[config.mk]
export PLATFORM = asap7
export DESIGN_NAME = prsnt_db_scheduler
export DESIGN_NICKNAME = d
export VERILOG_FILES = /design/src/rtl/prsnt_db_pkg.sv /design/src/rtl/prsnt_db_cnt_upd.sv /design/src/rtl/prsnt_db_scheduler.sv
export SDC_FILE = /design/constraint.sdc
export NUM_CORES = 1
export LEC_CHECK = 0
export ABC_AREA = 1
export BUFFER_PORTS_ARGS = -buffer_cell BUFx2_ASAP7_75t_R
export CAP_MARGIN = 20
export CELL_PAD_IN_SITES_DETAIL_PLACEMENT = 1
export CELL_PAD_IN_SITES_GLOBAL_PLACEMENT = 1
export CORE_ASPECT_RATIO = 0.7
export CORE_UTILIZATION = 46
export CORNER = TC
export CTS_BUF_LIST = BUFx8_ASAP7_75t_R
export DETAILED_ROUTE_END_ITERATION = 12
export PLACE_DENSITY = 0.77
export SLEW_MARGIN = 20
export SYNTH_ARGS = -nofsm -noshare
export SYNTH_HDL_FRONTEND = slang
export SYNTH_SLANG_ARGS = --single-unit
[constraint.sdc]
# times in ps, capacitances in fF
create_clock -name iCLK -period 510 [get_ports iCLK]
set_input_delay 76.5 -clock iCLK [delete_from_list [all_inputs] [get_ports iCLK]]
set_output_delay 76.5 -clock iCLK [all_outputs]
set_load 0.5 [all_outputs]
[src/rtl/prsnt_db_pkg.sv]
// Shared types and constants for the presence-input debounce scheduler.
package prsnt_db_pkg;

    localparam int N_CH_DEF = 8;
    localparam int CW_DEF   = 16;

    typedef enum logic {
        ST_IDLE = 1'b0,
        ST_SCAN = 1'b1
    } state_e;

    // Index width; never below 1 so a single-channel build still has an index register.
    function automatic int clog2(input int n);
        int w;
        w = 1;
        while ((1 << w) < n) w++;
        return w;
    endfunction

endpackage

[src/rtl/prsnt_db_cnt_upd.sv]
// Shared per-channel debounce step, evaluated only on the channel visited this cycle.
module prsnt_db_cnt_upd
    import prsnt_db_pkg::*;
#(
    parameter int CW = CW_DEF
) (
    input  logic          in_i,
    input  logic          out_i,
    input  logic [CW-1:0] cnt_i,
    input  logic [CW-1:0] dly_i,
    input  logic          mask_i,
    output logic          out_o,
    output logic [CW-1:0] cnt_o,
    output logic          evt_set_o
);

    logic [CW:0] cnt_inc;

    assign cnt_inc = {1'b0, cnt_i} + {{CW{1'b0}}, 1'b1};

    always_comb begin
        out_o     = out_i;
        cnt_o     = cnt_i;
        evt_set_o = 1'b0;
        if (mask_i || (dly_i == '0) || (in_i == out_i)) begin
            cnt_o = '0;
        end else if (cnt_inc >= {1'b0, dly_i}) begin
            out_o     = in_i;
            cnt_o     = '0;
            evt_set_o = 1'b1;
        end else begin
            cnt_o = cnt_inc[CW] ? {CW{1'b1}} : cnt_inc[CW-1:0];
        end
    end

endmodule

[src/rtl/prsnt_db_scheduler.sv]
// Round-robin debounce of N_CH presence inputs sharing one tick base and one compare path.
//   state   | meaning
//   ST_IDLE | waiting for iTick or a pending tick
//   ST_SCAN | visiting channel idx_q, one per cycle
module prsnt_db_scheduler
    import prsnt_db_pkg::*;
#(
    parameter int              N_CH    = N_CH_DEF,
    parameter int              CW      = CW_DEF,
    parameter logic [N_CH-1:0] RST_VAL = '0
) (
    input  logic            iCLK,
    input  logic            iRst_n,
    input  logic            iTick,
    input  logic [CW-1:0]   iDly_time,
    input  logic [N_CH-1:0] iPrsnt_in,
    input  logic [N_CH-1:0] iMask,
    input  logic [N_CH-1:0] iEvt_clr,
    output logic [N_CH-1:0] oPrsnt_out,
    output logic [N_CH-1:0] oChg_evt,
    output logic            oIrq,
    output logic            oOvr,
    output logic            oBusy
);

    localparam int            IW       = clog2(N_CH);
    localparam logic [IW-1:0] LAST_IDX = IW'(N_CH - 1);

    state_e          state_q, state_d;
    logic [IW-1:0]   idx_q, idx_d;
    logic [CW-1:0]   dly_q, dly_d;
    logic            tick_pend_q, tick_pend_d;
    logic            ovr_q, ovr_d;
    logic [N_CH-1:0] out_q, out_d;
    logic [N_CH-1:0] evt_q, evt_d, evt_set;
    logic            irq_q;
    logic [CW-1:0]   cnt_q [N_CH];
    logic [CW-1:0]   cnt_d [N_CH];

    logic            bypass;
    logic            upd_out, upd_evt;
    logic [CW-1:0]   upd_cnt;

    assign bypass = (iDly_time == '0);

    always_comb begin : fsm_next
        state_d     = state_q;
        idx_d       = idx_q;
        dly_d       = dly_q;
        tick_pend_d = tick_pend_q;
        ovr_d       = ovr_q;
        case (state_q)
            ST_IDLE: begin
                if (iTick || tick_pend_q) begin
                    state_d     = ST_SCAN;
                    idx_d       = '0;
                    dly_d       = iDly_time;
                    tick_pend_d = 1'b0;
                end
            end
            ST_SCAN: begin
                if (iTick) begin
                    if (tick_pend_q) ovr_d = 1'b1;
                    else             tick_pend_d = 1'b1;
                end
                if (idx_q == LAST_IDX) begin
                    idx_d = '0;
                    // A tick absorbed during this scan starts the next one back-to-back.
                    if (tick_pend_q) begin
                        dly_d       = iDly_time;
                        tick_pend_d = 1'b0;
                    end else begin
                        state_d = ST_IDLE;
                    end
                end else begin
                    idx_d = idx_q + IW'(1);
                end
            end
            default: state_d = ST_IDLE;
        endcase
    end

    prsnt_db_cnt_upd #(.CW(CW)) u_cnt_upd (
        .in_i      (iPrsnt_in[idx_q]),
        .out_i     (out_q[idx_q]),
        .cnt_i     (cnt_q[idx_q]),
        .dly_i     (dly_q),
        .mask_i    (iMask[idx_q]),
        .out_o     (upd_out),
        .cnt_o     (upd_cnt),
        .evt_set_o (upd_evt)
    );

    always_comb begin : datapath
        out_d   = out_q;
        evt_set = '0;
        for (int i = 0; i < N_CH; i++) cnt_d[i] = cnt_q[i];
        if (bypass) begin
            out_d   = (out_q & iMask) | (iPrsnt_in & ~iMask);
            evt_set = out_d ^ out_q;
            for (int i = 0; i < N_CH; i++) cnt_d[i] = '0;
        end else begin
            if (state_q == ST_SCAN) begin
                out_d[idx_q]   = upd_out;
                cnt_d[idx_q]   = upd_cnt;
                evt_set[idx_q] = upd_evt;
            end
            for (int i = 0; i < N_CH; i++) begin
                if (iMask[i]) cnt_d[i] = '0;
            end
        end
        evt_d = (evt_q & ~iEvt_clr) | evt_set;
    end

    always_ff @(posedge iCLK or negedge iRst_n) begin
        if (!iRst_n) begin
            state_q     <= ST_IDLE;
            idx_q       <= '0;
            dly_q       <= '0;
            tick_pend_q <= 1'b0;
            ovr_q       <= 1'b0;
            out_q       <= RST_VAL;
            evt_q       <= '0;
            irq_q       <= 1'b0;
            for (int i = 0; i < N_CH; i++) cnt_q[i] <= '0;
        end else begin
            state_q     <= state_d;
            idx_q       <= idx_d;
            dly_q       <= dly_d;
            tick_pend_q <= tick_pend_d;
            ovr_q       <= ovr_d;
            out_q       <= out_d;
            evt_q       <= evt_d;
            irq_q       <= |evt_d;
            for (int i = 0; i < N_CH; i++) cnt_q[i] <= cnt_d[i];
        end
    end

    assign oPrsnt_out = out_q;
    assign oChg_evt   = evt_q;
    assign oIrq       = irq_q;
    assign oOvr       = ovr_q;
    assign oBusy      = (state_q == ST_SCAN);

endmodule
======== Word-level counts from Yosys, hierarchy flattened ========
Index checks and enable logic that the tools add are counted.
word-level totals
  flip-flop bits (word level) ............. 167
  logic and storage cells ................. 110
operators by class
  reduce and logical (&&, ||, !) cells .... 19
  add/sub/neg operators ................... 2
  bitwise operators ....................... 11
  multiplexer cells ....................... 52
  order comparisons ....................... 5
  eq/ne operators ......................... 5
operators with widths
  kind                                                count
  2-to-1 mux 16 bit                                   17
  2-to-1 mux 128 bit                                  2
  bitwise mux 128 bit                                 1
  binary-select mux 16 bit (select 3 bit)             1
  demux 16 bit (select 3 bit)                         1
  bitwise AND 8 bit                                   4
  logical NOT 16 bit                                  2
  2-to-1 mux 8 bit                                    4
  one-hot mux 16 bit (2 select lines)                 1
  nonzero test 3 bit                                  8
  adder 16 x 1 -> 17 bit, second input constant       1
  >= comparator 17 x 16 -> 1 bit                      1
  NOT 8 bit                                           2
  bitwise OR 8 bit                                    2
  2-to-1 mux 1 bit                                    15
  binary-select mux 1 bit (select 3 bit)              3
  bitwise mux 8 bit                                   1
  OR reduction 8 bit                                  1
  bitwise XOR 8 bit                                   1
  2-to-1 mux 3 bit                                    2
  one-hot mux 3 bit (2 select lines)                  1
  AND reduction 3 bit                                 2
  >= comparator 4 bit, second input constant          1
  < comparator 3 x 4 -> 1 bit, second input constant  1
  other kinds (14)                                    19

======== Longest topological paths before layout ========
Gate-level depths: netlist of the first run.
  depth after elaboration ................. 13
  mapped depth ............................ 25
  gate-level depth less buffers ........... 22

======== By module ========
A second synthesis of the first run with hierarchy kept.
unflattened totals
  cells, all modules ...................... 1,240
  area, all modules ....................... 168.545 sq um
modules (own cells, without submodules)
  module              area an instance (sq um)  seq. area each (sq um)  cells each  instances
  prsnt_db_scheduler  147.958                   63.306                  1,044       1
  prsnt_db_cnt_upd    20.587                    0.000                   196         1

======== Least setup slack after synthesis of the first run ========
No wires, ideal clock.
  path kind ............................... flip-flop to flip-flop
  start point ............................. register idx_q[0]
  end point ............................... register cnt_q[100] (netlist name)
  clock period less this slack ............ 547.2 ps
  required time ........................... 481.7 ps
  cell stages (with the launch flop) ...... 24
  path slack .............................. -37.2 ps
  buffers on the path ..................... 4
  arrival time ............................ 518.9 ps
  setup time .............................. 28.3 ps
  path through ............................ DFFASRHQNx1 -> BUFx6f -> INVx2 -> BUFx6f -> NOR2x1 -> OAI21x1 -> AOI21x1 -> NOR2x1 -> NOR2x1 -> NAND2x2 -> NOR2x1 -> XOR2x2 -> NAND2x1 -> NAND2x1 -> NOR2x1 -> OAI21x1 -> OAI21x1 -> NAND2x1 -> AND3x1 -> BUFx6f -> INVx5 -> AO21x1 -> BUFx6f -> OAI21x1
between the ends
  cells in the longest elaborated chain, start to end .. 12
  elaborated cells between the ends (all ways) .. 27
ends and longest elaborated chain
  item                                                                        RTL line                                             text
  from (decl)                                                                 prsnt_db_scheduler.sv:30                             logic [IW-1:0] idx_q, idx_d;
  from (signal assigned)                                                      prsnt_db_scheduler.sv:128                            idx_q <= idx_d;
  NOT 3 -> 4 bit (implied by the code)                                        prsnt_db_scheduler.sv:86, prsnt_db_scheduler.sv:105
  binary-select mux 16 bit (select 3 bit)                                     prsnt_db_scheduler.sv:86                             .cnt_i (cnt_q[idx_q]),
  2-to-1 mux 16 bit (implied by the code) (2 in a row)                        prsnt_db_scheduler.sv:86
  adder 16 x 1 -> 17 bit                                                      prsnt_db_cnt_upd.sv:19                               assign cnt_inc = {1'b0, cnt_i} + {{CW{1'b0}}, 1'b1};
  >= comparator 17 x 16 -> 1 bit / 2-to-1 mux 16 bit (equally long branches)  prsnt_db_cnt_upd.sv:27, prsnt_db_cnt_upd.sv:32
  2-to-1 mux 16 bit                                                           prsnt_db_cnt_upd.sv:27                               end else if (cnt_inc >= {1'b0, dly_i}) begin
  2-to-1 mux 16 bit                                                           prsnt_db_cnt_upd.sv:25                               if (mask_i || (dly_i == '0) || (in_i == out_i)) begin
  bitwise mux 128 bit *                                                       prsnt_db_scheduler.sv:105                            cnt_d[idx_q] = upd_cnt;
  2-to-1 mux 128 bit *                                                        prsnt_db_scheduler.sv:103                            if (state_q == ST_SCAN) begin
  2-to-1 mux 16 bit *                                                         prsnt_db_scheduler.sv:109                            if (iMask[i]) cnt_d[i] = '0;
  2-to-1 mux 128 bit *                                                        prsnt_db_scheduler.sv:98                             if (bypass) begin
  to (decl)                                                                   prsnt_db_scheduler.sv:37                             logic [CW-1:0] cnt_q [N_CH];
Mark *: on every way between the ends. The rest lies on a longest branch, timed or not. The select of a mux whose other input is x is not followed.
A chain may end at the register's enable or synchronous reset.

======== Worst setup path after layout of the first run ========
  start point ............................. register idx_q[0]
  end point ............................... register irq_q, in the netlist oIrq
between the ends
  cells in the longest elaborated chain, start to end .. 13
  elaborated cells between the ends (all ways) .. 27
ends and longest elaborated chain
  item                                                  RTL line                   text
  NOT 3 -> 4 bit (implied by the code)                  prsnt_db_scheduler.sv:86
  binary-select mux 16 bit (select 3 bit)               prsnt_db_scheduler.sv:86
  2-to-1 mux 16 bit (implied by the code) (2 in a row)  prsnt_db_scheduler.sv:86
  adder 16 x 1 -> 17 bit                                prsnt_db_cnt_upd.sv:19
  >= comparator 17 x 16 -> 1 bit                        prsnt_db_cnt_upd.sv:27
  2-to-1 mux 1 bit                                      prsnt_db_cnt_upd.sv:27
  2-to-1 mux 1 bit                                      prsnt_db_cnt_upd.sv:25
  bitwise AND 8 bit (no line) *                         n/a
  2-to-1 mux 8 bit *                                    prsnt_db_scheduler.sv:103
  2-to-1 mux 8 bit *                                    prsnt_db_scheduler.sv:98
  bitwise OR 8 bit *                                    prsnt_db_scheduler.sv:112  evt_d = (evt_q & ~iEvt_clr) | evt_set;
  OR reduction 8 bit *                                  prsnt_db_scheduler.sv:134  irq_q <= |evt_d;
  to (signal assigned)                                  prsnt_db_scheduler.sv:134
  to (decl)                                             prsnt_db_scheduler.sv:36   logic irq_q;
Marked as above.

==> results of run 1 <==
==> critical path: cells and delay by family, from the launching register on <==
family | cells | cell delay (ps)
buffers and inverters | 9 | 205
flip-flops | 1 | 60
AND/OR/NAND/NOR | 9 | 161
AO/OA/AOI/OAI | 8 | 128
==> flip-flops by register name, summed over array words and instances, names as in the netlist <==
name	count
cnt_q	128
oIrq	1
oBusy	1
oOvr	1
tick_pend_q	1
oChg_evt	8
dly_q	16
oPrsnt_out	8
idx_q	3
==> final timing paths <==
kind | startpoint | end | cells past startpoint
hold reg to reg | cnt_q[122] | cnt_q[122] | 1
hold / removal | iRst_n | tick_pend_q | 1
setup reg to reg | idx_q[0] | oIrq | 26
min in group iCLK | iTick | oOvr | 2
max in group asynchronous | iRst_n | cnt_q[47] | 2
setup / recovery | idx_q[0] | oIrq | 26
==> power by group <==
part           switching, W  internal (W)
combinational      0.000725      0.000477
sequential        0.0000424      0.000305
clock              0.000161      0.000145
==> routing by layer <==
| layer | up-vias | share of wire, % | GRT usage [%] |
|---|---|---|---|
| M5 | 0 | 1.9 | 2.06 |
| M6 | 0 | 0 | 0 |
| M4 | 95 | 13 | 3.44 |
| M7 | - | 0 | 0 |
| M1 | 5138 | - | - |
| M3 | 994 | 50 | 27.0 |
| M2 | 8085 | 35 | 31.7 |
==> logic make-up after synthesis <==
kind of cell / count (synthesis) / share of synthesized area [%]
and+or+nand+nor: 460 / 24.7
AOI/OAI and AO/OA: 427 / 27.9
buffers and inverters: 299 / 10.5
DFF: 167 / 36.2
xor gates and xnor gates: 7 / 0.642
other: 1 / 0.0250
==> cell usage after synthesis (7+ instances only) <==
master	instances	share of area, %
OR2x2	7	0.35
AO21x1	74	3.7
DFFASRHQNx1	167	36
OAI22x1	43	3.6
BUFx3	10	0.50
OAI21x1	181	12
OA21x2	31	1.8
NAND3x1	13	1.2
NOR2x1	166	8.3
NAND2x2	12	1.0
OR3x1	25	1.3
AND3x1	18	0.90
BUFx6f	22	1.8
OR4x1	19	1.1
BUFx2	39	1.6
INVx1	213	5.3
XOR2x2	7	0.64
NAND2x1	161	8.1
AND2x2	18	0.90
AOI21x1	83	5.5
==> area by class of cell <==
| cell class | instances | area, sq um | area share [%] |
|---|---|---|---|
| clock buffer | 20 | 3.50 | 1.60 |
| clock inverter | 12 | 1.53 | 0.702 |
| inverter | 218 | 9.87 | 4.52 |
| multi-input combinational | 894 | 94.7 | 43.4 |
| sequential | 167 | 63.3 | 29.0 |
| tap | 120 | 3.50 | 1.60 |
| tie | 167 | 7.30 | 3.35 |
| timing repair buffer | 346 | 34.5 | 15.8 |
==> stage by stage <==
| step | setup TNS (ps) | setup WS, ps |
|---|---|---|
| 3_3_place_gp | -8340 | -69.4 |
| 5_1_grt | -11361 | -97.6 |
| 2_1_floorplan | -1870 | -25.1 |
| 4_1_cts | -7457 | -71.6 |
| 6_report | -9027 | -76.6 |
| 3_5_place_dp | -10528 | -85.0 |
==> what timing repair did <==
item	CTS	global route
gates cloned	3	0
resized for setup	63	10
setup endpoints to repair	145	145
pin swaps	53	27
setup buffers	17	7
==> flow_summary.yaml, run 1 <==
run_status:
  status: "complete, but fails checks"
  violations: "negative setup slack"
global_routing:
  grt_pass1_vias: 13327
  grtUsageTotal_pct: 13.1
  grt_max_degree: 65
  grt_pass1_wl_microns: 7560
  grt_overflow: 0
route:
  drtAntennaViolNets: 0
  drt_iter0_drc: 240
  drt-total-wl_microns: 5070
  dr.pass1.iters: 4
  wl_m3_microns: 2540
  drc: 0
  vias: 14312
  routedWlPerCell_microns: 2.61
  m4WireLength_microns: 640
  drt-m2-wl_microns: 1800
  viasPerCell: 7.36
sta:
  rsz0062_at_grt: "yes"
  fin_crit_sh_pct: 115
  relSlewSlack_pct: 30.7
  timing.hold.ws_ps: 16.1
  slew_violations: 0
  skew_ps: 6.68
  tightest_slew_ps: 222
  fmax_mhz: 1700
  fin_ws_ps: -76.6
  fin_crit_ps: 587
  finalHoldViolCount: 0
  setup_violations: 145
clock_tree:
  clk_pin_slew_ps: 19
  tritoncts: "done"
  root_buffer: "BUFx8"
  cts.sinks: 167
  cts_buffers: 17
  ctsHoldBuffers: 0
  clock_latency_ps: 68
  clock_path_buffers: 2
  h-tree-depth: 4
floorplanning:
  die_x_microns: 25.3
  die_h_microns: 18.3
  start_util_pct: 46.4
  io-pin-count: 62
  die-area_sq_um: 463
  core_area_sq_um: 377
  rows: 60
cells_and_area:
  antenna_cells: 0
  final_core_util_pct: 57.9
  layout_commonest_cell: "BUFx3"
  layout_common_cells: "227 x BUFx3, 202 x INVx1, 181 x OAI21x1, 167 x DFFASRHQNx1, 167 x TIEHIx1"
  layout.nets: 1854
  drive_gt1_share_pct: 27.8
  finalInstanceArea_sq_um: 218
  synthToLayoutAreaGrowth_pct: 24.8
  fillerInstances: 2801
  final_cells: 1944
pwr:
  leakagePower_nw: 193
  power_w: 0.00186
  p_per_area_nw_per_um2: 8500
  vdd_drop_max_uv: 3410
worst_setup_path:
  reg2reg_slack_ps: -77
  arrival_ps: 636
  required_ps: 559
  cp-end-kind: "flip-flop"
  start_kind: "flip-flop"
  crit_fanout: 10
  cpPeakStageDelay_ps: 60
  worstSetupPathType: "flip-flop to flip-flop"
  cpMostUsedCell: "NAND2x1"
  cp_slowest_cell: "DFFASRHQNx1"
synthesis:
  synth_cell_types: 38
  synth_ff_type: "DFFASRHQNx1"
  synth-seq-cells: 167
  synthCells: 1361
  seq_area_frac_synth_pct: 36.2
  ys_warn_count: 1
  avgSynthCellArea_sq_um: 0.128
  synthArstFlopShare_pct: 100
  netlist_area_sq_um: 175
placed_design:
  portBuffers: 61
  dpl_cell_area_sq_um: 207
  numPlacedInstances: 1886
  place_congestion: 0.595
  dp_hpwl_microns: 3610
run:
  cap_viol_max_count: 0
min_path:
  hp-class: "input pin to asynchronous set/reset pin"
(Power assumes the default switching activity.)
==> inputs of run 2 (changes only) <==
- RECOVER_POWER: default -> 100
==> run 2 against run 1 <==
Effect of this change:
- the flow finishes with violations (max-slew violations, negative setup slack)
- clock-buffer cell count unchanged
- die area unchanged
- maximum frequency down 0.17%
- register-to-register slack about the same
- sequential power about the same
- critical path depth unchanged
- total power about the same
- largest cell class unchanged
==> flow_summary.yaml, run 2 (synthesized netlist as in run 1, its figures left out) <==
run_status:
  violations: "max-slew violations, negative setup slack"
  status: "complete, but fails checks"
route:
  routedWlPerCell_microns: 2.62
  drt-total-wl_microns: 5090
  drt_iter0_drc: 279
  drtAntennaViolNets: 0
  vias: 14357
  dr.pass1.iters: 4
  viasPerCell: 7.39
  drc: 0
floorplanning:
  core_area_sq_um: 377
  start_util_pct: 46.4
  die_x_microns: 25.3
  die-area_sq_um: 463
  io-pin-count: 62
  rows: 60
  die_h_microns: 18.3
min_path:
  hp-class: "input pin to flip-flop"
  min_from: "iTick"
cells_and_area:
  final_core_util_pct: 57.8
  synthToLayoutAreaGrowth_pct: 24.7
  register_area_sq_um: 63.3
  drive_gt1_share_pct: 27.8
  regMostFlops: "cnt_q"
  layout_common_cells: "227 x BUFx3, 202 x INVx1, 181 x OAI21x1, 167 x DFFASRHQNx1, 167 x TIEHIx1"
  layout.nets: 1854
  layout_commonest_cell: "BUFx3"
  final_cells: 1944
  antenna_cells: 0
  fillerInstances: 2801
  multi_input_area_sq_um: 94.7
  largest_reg_flops: 128
  largestRegisters: "cnt_q: 128 flops, dly_q: 16 flops"
sta:
  rsz0062_at_grt: "yes"
  skew_ps: 6.72
  timing.hold.ws_ps: 28.0
  fin_crit_ps: 588
  relSlewSlack_pct: -7.89
  finalHoldViolCount: 0
  tightest_slew_ps: 345
  fin_ws_ps: -77.6
  fmax_mhz: 1700
  fin_crit_sh_pct: 115
  setup_violations: 145
  slew_violations: 43
  tns_ps: -9075
global_routing:
  use_m4_pct: 3.44
  m3_usage_pct: 27.0
  grt_max_degree: 65
  grt_pass1_wl_microns: 7560
  grt_overflow: 0
  gr-usage-m2_pct: 31.7
  busiest_layer: "M2"
  grtUsageTotal_pct: 13.1
  grt_pass1_vias: 13327
placed_design:
  place_congestion: 0.595
  dp_slack_ps: -85.0
  portBuffers: 61
  dp_hpwl_microns: 3610
  numPlacedInstances: 1886
worst_setup_path:
  cpPeakStageDelay_ps: 61
  start_kind: "flip-flop"
  arrival_ps: 638
  cp_slowest_cell: "DFFASRHQNx1"
  worstSetupPathType: "flip-flop to flip-flop"
  required_ps: 560
  crit_fanout: 10
  reg2reg_from: "idx_q[0]"
  cpMostUsedCell: "NAND2x1"
  critPathLaunch: "idx_q[0]"
  cp-end-kind: "flip-flop"
clock_tree:
  tritoncts: "done"
  clock_path_buffers: 2
  ctsHoldBuffers: 0
  h-tree-depth: 4
  clk_pin_slew_ps: 19
  cts.sinks: 167
  root_buffer: "BUFx8"
  clock_latency_ps: 69
  cts_buffers: 17
pwr:
  intPower_w: 0.000926
  p_sw_share_pct: 50.1
  seqPwrFrac_pct: 18.7
  power_frac_comb_pct: 64.8
  p_per_area_nw_per_um2: 8520
  clkPwrFrac_pct: 16.5
  vdd_drop_max_uv: 3430
  leakagePower_nw: 193
  p_switching_w: 0.000930
run:
  cap_viol_max_count: 0
-- run 2: power by group through the flow --
| stage | Combinational [W] | Clock (W) | Sequential (W) |
|---|---|---|---|
| after global routing | 0.00124 | 0.000317 | 0.000350 |
| after detailed placement | 0.00110 | 0 | 0.000353 |
| after floorplan | 0.000834 | 0 | 0.000345 |
| after CTS | 0.00118 | 0.000306 | 0.000347 |
| after global placement | 0.00109 | 0 | 0.000352 |
| final | 0.00120 | 0.000306 | 0.000347 |
-- run 2: final cells by class --
class                   count  share of cell area, %
multi-input cells         894                   43.4
repair buffers            346                   15.7
clock inverters            12                  0.702
clock buffers              20                   1.61
flip-flops and latches    167                   29.0
inverters                 218                   4.53
well taps                 120                   1.61
tie cells                 167                   3.35
-- run 2: per-layer routing --
metal  wire length, microns  part of all wire (%)
M5                       94                   1.8
M6                        3                 0.059
M3                     2550                    50
M2                     1810                    36
M7                        0                     0
M4                      629                    12
-- run 2: critical path, delay by kind of cell, from the launching register on --
kind            cells  cell delay (ps)
compound gates      8              129
buf+inv             9              206
flops               1               61
simple gates        9              161
-- run 2: path summary, 6_finish.rpt --
check	endpoint	cells after the start	slack, ps
max reg2reg	oIrq	26	-78
min	oOvr	2	28
min reg2reg	cnt_q[122]	1	57
max	oIrq	26	-78
min in group asynchronous	tick_pend_q	1	58
max in group asynchronous	cnt_q[47]	2	220
-- run 2: repair_timing --
action                     4_1_cts  5_1_grt
gates cloned                     3        0
setup endpoints to repair      145      145
pin swaps                       53       27
setup buffers                   17        7
resized for setup               63       10
-- run 2: per-stage QoR --
| stage | cell area [sq um] | total power (W) |
|---|---|---|
| global placement | 207 | 0.00144 |
| finish | 218 | 0.00186 |
| global route | 218 | 0.00191 |
| detailed placement | 207 | 0.00145 |
| CTS | 217 | 0.00183 |
| floorplan | 183 | 0.00118 |
